**src/rtl/trap_seq.sv**
```systemverilog
// Machine-mode trap entry / mret return sequencer: picks one trap event, drains
// the data bus, strobes the mstatus update, flushes the front end and redirects fetch.
module trap_seq #(
  parameter int ADDR_WIDTH = 32,
  parameter int DRAIN_MAX  = 15
) (
  input  logic                  cpu_clk,
  input  logic                  cpu_rstn,
  input  logic                  exception_met,
  input  logic                  valid_interrupt,
  input  logic                  mret,
  input  logic [ADDR_WIDTH-1:0] vector_addr,
  input  logic [ADDR_WIDTH-1:0] mepc,
  input  logic                  lsu_busy,
  input  logic                  fetch_ready,
  output logic                  pipe_stall,
  output logic                  pipe_flush,
  output logic                  trap_commit,
  output logic                  mret_commit,
  output logic                  redirect_valid,
  output logic [ADDR_WIDTH-1:0] redirect_addr,
  output logic                  drain_timeout,
  output logic                  busy
);

  localparam int CNT_W = $clog2(DRAIN_MAX + 1);

  typedef enum logic [1:0] {IDLE, DRAIN, COMMIT, REDIRECT} state_e;
  typedef enum logic [1:0] {KIND_EXC, KIND_INT, KIND_RET} kind_e;

  state_e           state, state_nxt;
  kind_e            kind, kind_nxt;
  logic [CNT_W-1:0] drain_cnt;
  logic             trigger;
  logic             drain_abort;
  logic             drain_hit;

  assign trigger     = exception_met | valid_interrupt | mret;
  // An interrupt that is withdrawn while draining has not flushed anything yet,
  // so the sequence can simply be abandoned.
  assign drain_abort = (kind == KIND_INT) && !valid_interrupt;
  assign drain_hit   = (drain_cnt == CNT_W'(DRAIN_MAX - 1));

  // NOTE: state is updated with non-blocking assignments so every register
  // samples the values from before the clock edge.
  always_ff @(posedge cpu_clk or negedge cpu_rstn) begin
    if (!cpu_rstn) begin
      state <= IDLE;
      kind  <= KIND_EXC;
    end else begin
      state <= state_nxt;
      kind  <= kind_nxt;
    end
  end

  // NOTE: every signal gets a default before the case so no path leaves it
  // unassigned, which would otherwise infer a latch.
  always_comb begin
    state_nxt = state;
    kind_nxt  = kind;
    case (state)
      IDLE: begin
        if (trigger) begin
          if (exception_met)        kind_nxt = KIND_EXC;
          else if (valid_interrupt) kind_nxt = KIND_INT;
          else                      kind_nxt = KIND_RET;
          state_nxt = lsu_busy ? DRAIN : COMMIT;
        end
      end
      DRAIN: begin
        if (drain_abort)    state_nxt = IDLE;
        else if (!lsu_busy) state_nxt = COMMIT;
        else if (drain_hit) state_nxt = COMMIT;
      end
      COMMIT:   state_nxt = REDIRECT;
      REDIRECT: if (fetch_ready) state_nxt = IDLE;
      default:  state_nxt = IDLE;
    endcase
  end

  // Drain counter is cleared while idle and saturates, so it never wraps.
  always_ff @(posedge cpu_clk or negedge cpu_rstn) begin
    if (!cpu_rstn) begin
      drain_cnt <= '0;
    end else if (state == IDLE) begin
      drain_cnt <= '0;
    end else if (state == DRAIN && drain_cnt != CNT_W'(DRAIN_MAX)) begin
      drain_cnt <= drain_cnt + 1'b1;
    end
  end

  always_ff @(posedge cpu_clk or negedge cpu_rstn) begin
    if (!cpu_rstn) begin
      redirect_addr <= '0;
    end else if (state == COMMIT) begin
      redirect_addr <= (kind == KIND_RET) ? mepc : vector_addr;
    end
  end

  always_comb begin
    pipe_stall     = 1'b0;
    pipe_flush     = 1'b0;
    trap_commit    = 1'b0;
    mret_commit    = 1'b0;
    redirect_valid = 1'b0;
    drain_timeout  = 1'b0;
    busy           = (state != IDLE);
    case (state)
      DRAIN: begin
        pipe_stall    = 1'b1;
        // Flags the forced-commit transition in the last DRAIN cycle itself.
        drain_timeout = !drain_abort && lsu_busy && drain_hit;
      end
      COMMIT: begin
        pipe_flush  = 1'b1;
        trap_commit = (kind != KIND_RET);
        mret_commit = (kind == KIND_RET);
      end
      REDIRECT: begin
        pipe_flush     = 1'b1;
        redirect_valid = 1'b1;
      end
      default: ;
    endcase
  end

endmodule

```
**config.mk**
```make
export PLATFORM = asap7
export DESIGN_NAME = trap_seq
export DESIGN_NICKNAME = d
export VERILOG_FILES = /design/src/rtl/trap_seq.sv
export SDC_FILE = /design/constraint.sdc
export NUM_CORES = 1
export LEC_CHECK = 0
export BUFFER_PORTS_ARGS = -buffer_cell BUFx2_ASAP7_75t_R
export CAP_MARGIN = 5
export CORE_MARGIN = 1
export CORE_UTILIZATION = 42
export CORNER = BC
export DETAILED_ROUTE_END_ITERATION = 6
export MAX_ROUTING_LAYER = M5
export PLACE_DENSITY_LB_ADDON = 0.2
export SLEW_MARGIN = 20
export SYNTH_ARGS = -nofsm -noshare
export SYNTH_HDL_FRONTEND = slang
export SYNTH_SLANG_ARGS = --single-unit
```
**constraint.sdc**
```tcl
# times in ps, capacitances in fF
create_clock -name cpu_clk -period 150 [get_ports cpu_clk]
set_input_delay 37.5 -clock cpu_clk [delete_from_list [all_inputs] [get_ports cpu_clk]]
set_output_delay 37.5 -clock cpu_clk [all_outputs]
set_load 3 [all_outputs]
```
==> flow_summary.yaml, run 1 <==
grt:
  grt_pass1_wl_um: 1420
  grt_overflow: 0
  grt_pass1_vias: 3198
  grt_max_degree: 41
  grtUsageTotal_pct: 11.5
yosys:
  synth_cell_types: 28
  synth-seq-cells: 40
  mappedNetlistArea_um2: 35.4
  synthCells: 272
  yosysWarnings: 1
  synth_top_area_cell: "DFFASRHQNx1"
  syn_area_per_cell_um2: 0.130
  synth.top_cell.area_share_pct: 42.8
  synth_area_leaders: "DFFASRHQNx1 (43%), AO21x1 (16%), OA21x2 (11%), AND3x1 (8.4%), INVx1 (4.7%)"
  seq_area_frac_synth_pct: 42.8
setup_path:
  worstSetupPathType: "register to primary output"
  start_kind: "register"
  cp-end-kind: "primary output"
  cpPeakStageDelay_ps: 46
  cp.arrival_ps: 172
  cp_max_fo: 3
  crit_chain: "OR2x2 > OR3x1 > INVx1 > AND4x1 > BUFx3"
  cp.required_ps: 113
  reg2reg_setup_slack_ps: -16
  cp_slowest_cell: "DFFASRHQNx1"
timing:
  hold_violations: 0
  skew_ps: 2.28
  final.setup.worst_slack_ps: -59.1
  tightest_slew_ps: 85.8
  rsz0062_at_grt: "yes"
  final-setup-viol-count: 37
  drv_slew: 0
  clock.fmax_mhz: 4780
  period_minus_slack_ps: 209
  finalCritPeriodShare_pct: 139
  relSlewSlack_pct: 73.2
route:
  wl_m3_um: 455
  via_count: 3218
  drt_first_pass_iters: 3
  dr_wl_m4_um: 84
  via_per_inst: 6.06
  wl_um: 925
  wl_per_cell_um: 1.74
  drtIter0Drc: 69
  drc: 0
  antenna_left: 0
  m2_length_um: 320
power_and_ir_drop:
  switchingPower_w: 0.00133
  power.leakage_nw: 30.6
  ir_worst_vdd_mv: 16.2
  power.share.clock_pct: 6.1
  p_per_area_mw_per_mm2: 66500
  pwr-share-seq_pct: 21.7
  combPwrFrac_pct: 72.1
  p_int_w: 0.00226
  power.total_w: 0.00359
  swShare_pct: 37.1
clock_network:
  htreeDepth: 2
  cts_tree: "done"
  cts_buffers: 5
  clk_latency_ps: 38
  cts_hold_buffers: 0
  root_buffer: "BUFx2"
  clkTransAtPathRegs_ps: 25
  numClockSinks: 40
  cts_buffer_depth: 2
layout:
  seq_area_um2: 15.2
  area_growth_pct: 52.6
  nFillCells: 500
  nets: 535
  utilization_pct: 66.5
  stdcell_count: 531
  mostFrequentLayoutCell: "BUFx2"
  layout_common_cells: "BUFx2 (79), AO21x1 (66), BUFx3 (61)"
  final_area_um2: 54.0
  layout-drive-gt1-share_pct: 49.0
  multi_input_area_um2: 16.1
  num_antenna_cells: 0
floorplanning:
  start_util_pct: 43.6
  die_x_um: 11.2
  ioPinCount: 110
  die_area_um2: 125
  dieHeight_um: 11.2
  core_area_um2: 81.3
  num_rows: 33
run:
  drv_cap: 0
placement:
  dp_hpwl_um: 640
  port_buffers: 109
  post_dp_cell_area_um2: 47.6
  dp_cells: 492
  gp_routability_congestion: 0.539
  dpl_worst_slack_ps: -15.4
min_path:
  hp-class: "input pin to asynchronous set/reset pin"
run_status:
  violations: "negative setup slack"
  status: "complete, but fails checks"
==> final timing paths <==
check,cells after the start,startpoint,to
setup / recovery,5,drain_cnt[2]$_DFFE_PN0P_,drain_timeout
hold reg to reg,2,drain_cnt[2]$_DFFE_PN0P_,drain_cnt[2]$_DFFE_PN0P_
max in group asynchronous,2,cpu_rstn,redirect_addr[13]$_DFFE_PN0P_
min in group cpu_clk,4,lsu_busy,state[1]$_DFFE_PN0P_
hold / removal,2,cpu_rstn,drain_cnt[2]$_DFFE_PN0P_
setup reg to reg,8,state[1]$_DFFE_PN0P_,kind[1]$_DFFE_PN0P_
==> state kept, by name, summed over array words and instances (netlist names) <==
name           count
state              2
drain_cnt          4
redirect_addr     32
kind               2
==> final cells by class <==
| type | count | share of cell area, % |
|---|---|---|
| clock buffer | 8 | 1.27 |
| inverter | 41 | 3.62 |
| multi-input combinational | 168 | 29.7 |
| sequential | 40 | 28.1 |
| tap | 66 | 3.56 |
| tie | 40 | 3.24 |
| timing repair buffer | 168 | 30.5 |
==> metal layers <==
metal	track usage [%]	vias to the layer above	share of wire, %
M6	-	0	0
M1	-	1255	-
M4	2.66	70	9.1
M5	3.84	0	6.9
M7	-	-	0
M2	17.6	1696	35
M3	19.0	197	49
==> stage by stage <==
stage	setup TNS, ps	hold WS, ps
after floorplan	-52.9	20.6
after global placement	-15.0	49.3
after detailed placement	-17.6	50.0
after CTS	-413	9.53
after global routing	-703	4.13
final	-494	4.15
==> Yosys cell counts, drive strengths merged <==
cell       count
AOI21          4
AND3          34
NAND2          4
TIEHI          1
AND4           2
AO22           1
AOI22          1
AO21          66
OR3            2
AO32           2
NOR2           7
BUF           22
DFFASRHQN     40
OR2            5
INV           41
OA21          37
OR4            1
AND2           1
OAI21          1
==> worst max-delay path: cells and delay by family, from the launching register on <==
| family | cells | cell delay (ps) |
|---|---|---|
| flip-flops | 1 | 46 |
| AND/OR/NAND/NOR | 3 | 63 |
| buffers and inverters | 2 | 23 |
==> power groups by stage <==
stage / clock, W / sequential [W] / combinational [W]
final: 0.000221 / 0.000780 / 0.00259
after global routing: 0.000233 / 0.000790 / 0.00269
after CTS: 0.000222 / 0.000780 / 0.00233
after detailed placement: 0 / 0.000796 / 0.00202
after global placement: 0 / 0.000793 / 0.00201
after floorplan: 0 / 0.000800 / 0.00162
==> what timing repair did <==
action	in CTS	in global routing
gates resized for setup	45	50
setup buffers	13	15
endpoints found under the hold margin	0	0
cloned	3	4
setup endpoints to repair	27	73
pin swaps	21	15
==> logic make-up (layout without fill, tap and decap cells) <==
group	count (synthesis)	after routing	synth area share, %
compound gates	112	112	30.1
buf+inv	63	217	12.4
simple gates	56	56	14.6
flops	40	40	42.8
other cells	1	40	0.124
Note: power is estimated with default switching activity, not from simulation.
==> inputs of run 2 (changes only) <==
--- a/config.mk
+++ b/config.mk
@@ -7,10 +7,13 @@
 export LEC_CHECK = 0
 export BUFFER_PORTS_ARGS = -buffer_cell BUFx2_ASAP7_75t_R
 export CAP_MARGIN = 5
+export CELL_PAD_IN_SITES_DETAIL_PLACEMENT = 0
+export CELL_PAD_IN_SITES_GLOBAL_PLACEMENT = 2
 export CORE_MARGIN = 1
-export CORE_UTILIZATION = 42
+export CORE_UTILIZATION = 27
 export CORNER = BC
 export DETAILED_ROUTE_END_ITERATION = 6
+export HOLD_SLACK_MARGIN = 8.0
 export MAX_ROUTING_LAYER = M5
 export PLACE_DENSITY_LB_ADDON = 0.2
 export SLEW_MARGIN = 20
==> flow_summary.yaml, run 2 (synthesized netlist as in run 1, its figures left out) <==
run_status:
  status: "complete, but fails checks"
  violations: "negative setup slack"
layout:
  num_antenna_cells: 0
  reg_top3: "redirect_addr: 32 flops, drain_cnt: 4 flops"
  area_growth_pct: 52.0
  nets: 536
  regMostFlops: "redirect_addr"
  layout_common_cells: "BUFx2 (72), BUFx3 (70), AO21x1 (66)"
  largest_reg_flops: 32
  mostFrequentLayoutCell: "BUFx2"
  layout-drive-gt1-share_pct: 49.1
  utilization_pct: 41.7
floorplanning:
  num_rows: 42
  die_x_um: 13.5
  dieHeight_um: 13.5
  start_util_pct: 27.4
  die_area_um2: 181
  ioPinCount: 110
  core_area_um2: 129
clock_network:
  clk_latency_ps: 42
  root_buffer: "BUFx4"
  cts_buffers: 5
  htreeDepth: 2
  cts_tree: "done"
  numClockSinks: 40
  cts_buffer_depth: 2
  clkTransAtPathRegs_ps: 19
timing:
  period_minus_slack_ps: 214
  rsz0062_at_grt: "yes"
  clock.fmax_mhz: 4680
  whs_ps: 16.5
  relSlewSlack_pct: 81.5
  finalCritPeriodShare_pct: 142
  skew_ps: 1.92
  tightest_slew_ps: 59.3
  hold_violations: 0
  drv_slew: 0
  final-setup-viol-count: 37
  final.setup.worst_slack_ps: -63.6
route:
  drc: 0
  drtIter0Drc: 78
  via_per_inst: 5.82
  wl_per_cell_um: 1.83
  antenna_left: 0
  wl_um: 1000
  m2_length_um: 403
  dr_wl_m4_um: 74
  drt_first_pass_iters: 2
  via_count: 3199
  wl_m3_um: 466
setup_path:
  cp_max_fo: 3
  startpoint: "drain_cnt[3]$_DFFE_PN0P_"
  cp-end-kind: "primary output"
  cp.required_ps: 113
  cp.arrival_ps: 176
  cp_top_family: "simple AND/OR/NAND/NOR gates"
  crit_chain: "OR2x2 > OR3x1 > INVx1 > AND4x1 > BUFx3"
  start_kind: "register"
  cpPeakStageDelay_ps: 44
  worstSetupPathType: "register to primary output"
  crit_buf_inv: 2
  r2r_start: "state[1]$_DFFE_PN0P_"
  cp_slowest_cell: "DFFASRHQNx1"
grt:
  grtUsageTotal_pct: 8.89
  grt_overflow: 0
  grt_pass1_vias: 3228
  grt_pass1_wl_um: 1560
  grt_max_degree: 41
min_path:
  hp-class: "input pin to asynchronous set/reset pin"
power_and_ir_drop:
  ir_worst_vdd_mv: 11.0
  power.leakage_nw: 29.5
  p_per_area_mw_per_mm2: 66100
placement:
  port_buffers: 109
  gp_routability_congestion: 0.550
  dp_hpwl_um: 727
run:
  drv_cap: 0
==> run 2: what timing repair did <==
item                       in CTS  in global routing
hold endpoints to repair        1                  0
setup buffers                  11                 16
setup endpoints to repair      40                 73
gates resized for setup        46                 32
pin swaps                       5                  2
gates cloned                    2                  0
hold buffers                    1                  0
==> run 2: layout make-up <==
| type | instances | area [µm²] |
|---|---|---|
| fillers | 741 | 75.4 |
| multi-input cells | 168 | 16.1 |
| repair buffers | 168 | 15.5 |
| flip-flops and latches | 40 | 15.2 |
| well taps | 84 | 2.45 |
| inverters | 41 | 1.95 |
| tie cells | 40 | 1.75 |
| clock buffers | 7 | 0.816 |
| repair inverters | 1 | 0.0875 |
| clock inverters | 1 | 0.0729 |
==> run 2: worst reg2reg max path, stage delays in order, from the launching register on <==
cell	delay, ps
DFFASRHQNx1	47
BUFx6f	18
INVx8	8
NOR2x2	9
BUFx6f	13
BUFx6f	11
BUFx6f	11
AND4x1	21
OA21x2	17
==> run 2: report_power, final <==
part           internal (W)  switching (W)
clock              0.000137       0.000138
combinational       0.00138        0.00112
sequential         0.000711      0.0000672
total               0.00223        0.00133
==> run 2: worst paths after layout <==
kind	to	slack (ps)	cells past startpoint
min in group cpu_clk	state[1]$_DFFE_PN0P_	17	4
worst max register to register	state[0]$_DFFE_PN0P_	-15	8
worst max-delay path	drain_timeout	-64	5
max in group asynchronous	redirect_addr[29]$_DFFE_PN0P_	114	3
worst min register to register	drain_cnt[3]$_DFFE_PN0P_	50	2
worst min-delay path	redirect_addr[5]$_DFFE_PN0P_	17	3
==> run 2: metal layers <==
metal	GRT usage (%)	vias to the layer above	share of wire [%]
M1	-	1257	-
M2	14.8	1675	40
M3	13.9	200	46
M4	2.13	67	7.4
M5	2.46	0	6.0
M6	-	0	0
M7	-	-	0
==> run 2: metrics by stage <==
step | instances | setup TNS [ps] | setup slack (ps) | total power [W] | cell area, µm²
after CTS | 535 | -550 | -64.5 | 0.00340 | 51.9
after floorplan | 311 | -52.9 | -15.6 | 0.00242 | 37.5
after global routing | 550 | -757 | -68.7 | 0.00370 | 53.8
final | 550 | -557 | -63.6 | 0.00356 | 53.8
after detailed placement | 513 | -154 | -20.0 | 0.00286 | 48.3
after global placement | 513 | -140 | -19.5 | 0.00286 | 48.3
==> inputs of run 3 (changes only) <==
--- a/config.mk
+++ b/config.mk
@@ -15,7 +15,7 @@
 export DETAILED_ROUTE_END_ITERATION = 6
 export HOLD_SLACK_MARGIN = 8.0
 export MAX_ROUTING_LAYER = M5
-export PLACE_DENSITY_LB_ADDON = 0.2
+export PLACE_DENSITY = 0.77
 export SLEW_MARGIN = 20
 export SYNTH_ARGS = -nofsm -noshare
 export SYNTH_HDL_FRONTEND = slang
==> flow_summary.yaml, run 3 (synthesized netlist as in run 1, its figures left out) <==
timing:
  tightest_slew_ps: 50.6
  hold_violations: 0
  clock.fmax_mhz: 4730
  relSlewSlack_pct: 84.2
  rsz0062_at_grt: "yes"
  drv_slew: 0
  final.setup.worst_slack_ps: -61.6
  skew_ps: 2.46
  period_minus_slack_ps: 212
  finalCritPeriodShare_pct: 141
  final-setup-viol-count: 42
clock_network:
  cts_tree: "done"
  htreeDepth: 2
  clk_latency_ps: 42
  root_buffer: "BUFx4"
  cts_buffers: 5
  clkTransAtPathRegs_ps: 17
  cts_buffer_depth: 2
  numClockSinks: 40
  cts_hold_buffers: 0
setup_path:
  worstSetupPathType: "register to primary output"
  cp_max_fo: 3
  cp-end-kind: "primary output"
  cpPeakStageDelay_ps: 44
  cp_slowest_cell: "DFFASRHQNx1"
  cp.arrival_ps: 174
  start_kind: "register"
  crit_chain: "OR2x2 > OR3x1 > INVx1 > AND4x1 > BUFx3"
  cp.required_ps: 113
layout:
  nets: 529
  utilization_pct: 41.3
  largest_reg_flops: 32
  reg_top3: "redirect_addr: 32 flops, drain_cnt: 4 flops"
  area_growth_pct: 50.5
  seq_area_um2: 15.2
  layout-drive-gt1-share_pct: 48.6
  num_antenna_cells: 0
  regMostFlops: "redirect_addr"
  multi_input_area_um2: 16.1
  mostFrequentLayoutCell: "BUFx2"
  nFillCells: 695
  layout_common_cells: "BUFx2 (72), AO21x1 (66), BUFx3 (62)"
route:
  drtIter0Drc: 68
  via_per_inst: 5.83
  via_count: 3164
  wl_m3_um: 447
  m2_length_um: 442
  antenna_left: 0
  drt_first_pass_iters: 3
  wl_per_cell_um: 1.89
  dr_wl_m4_um: 92
  drc: 0
  wl_um: 1030
floorplanning:
  die_x_um: 13.5
  die_area_um2: 181
  start_util_pct: 27.4
  core_area_um2: 129
  dieHeight_um: 13.5
  ioPinCount: 110
  num_rows: 42
power_and_ir_drop:
  pwr-share-seq_pct: 22.3
  power.leakage_nw: 29.2
  p_int_w: 0.00218
  ir_worst_vdd_mv: 18.4
  swShare_pct: 37.8
  power.share.clock_pct: 7.2
  switchingPower_w: 0.00132
  combPwrFrac_pct: 70.4
  p_per_area_mw_per_mm2: 65700
grt:
  grtUsageTotal_pct: 9.09
  grt_pass1_vias: 3069
  grt_max_degree: 24
  grt_overflow: 0
  grt_pass1_wl_um: 1590
placement:
  dp_hpwl_um: 745
  dpl_worst_slack_ps: -16.8
  gp_routability_congestion: 0.570
  port_buffers: 109
run_status:
  status: "complete, but fails checks"
  violations: "negative setup slack"
run:
  drv_cap: 0
min_path:
  hp-class: "input pin to asynchronous set/reset pin"
## run 3: worst paths after layout
path                                                 endpoint                     start  cells after the start  slack [ps]
worst min-delay path            redirect_addr[31]$_DFFE_PN0P_                  cpu_rstn                      2           9
worst min register to register       drain_cnt[3]$_DFFE_PN0P_  drain_cnt[3]$_DFFE_PN0P_                      2          49
worst max-delay path                            drain_timeout  drain_cnt[2]$_DFFE_PN0P_                      5         -62
min in group cpu_clk                     state[1]$_DFFE_PN0P_                  lsu_busy                      4          16
max in group asynchronous        redirect_addr[0]$_DFFE_PN0P_                  cpu_rstn                      2         126
worst max register to register   redirect_addr[5]$_DFFE_PN0P_       kind[0]$_DFFE_PN0P_                      5          -7
## run 3: layout make-up
type | count | share of cell area (%)
timing repair buffer | 162 | 28.2
multi-input combinational | 168 | 30.2
tie | 40 | 3.28
tap | 84 | 4.60
sequential | 40 | 28.4
clock buffer | 8 | 1.56
inverter | 41 | 3.67
## run 3: power groups by stage
stage               Sequential [W]  Combinational (W)  Clock (W)
floorplan                 0.000800            0.00162          0
global placement          0.000795            0.00207          0
detailed placement        0.000796            0.00207          0
CTS                       0.000781            0.00234   0.000261
global route              0.000788            0.00258   0.000273
finish                    0.000781            0.00247   0.000254
## run 3: what timing repair did
action	in CTS	in global routing
setup buffers	11	15
pin swaps	9	5
gates resized for setup	45	45
cloned	4	0
setup endpoints to repair	31	75
## run 3: layer usage
metal	share of wire, %	vias to the layer above	GRT usage [%]
M1	-	1243	-
M2	43	1684	17.2
M3	44	190	12.7
M4	9.0	47	2.35
M5	4.2	0	1.95
M6	0	0	-
M7	0	-	-
## run 3: stage by stage
stage,TNS (ps),area (µm²),power (W),hold WS [ps],cells
2_1_floorplan,-52.9,37.5,0.00242,20.6,311
5_1_grt,-560,53.3,0.00364,8.37,543
3_3_place_gp,-83.0,48.4,0.00286,49.0,512
4_1_cts,-675,51.9,0.00338,9.85,533
3_5_place_dp,-132,48.4,0.00287,49.4,512
6_report,-398,53.3,0.00350,8.89,543
## run 3: critical path: cells and delay by family (launching register included)
family                 cells  cell delay (ps)
and+or+nand+nor            3               64
DFF                        1               44
buffers and inverters      2               23
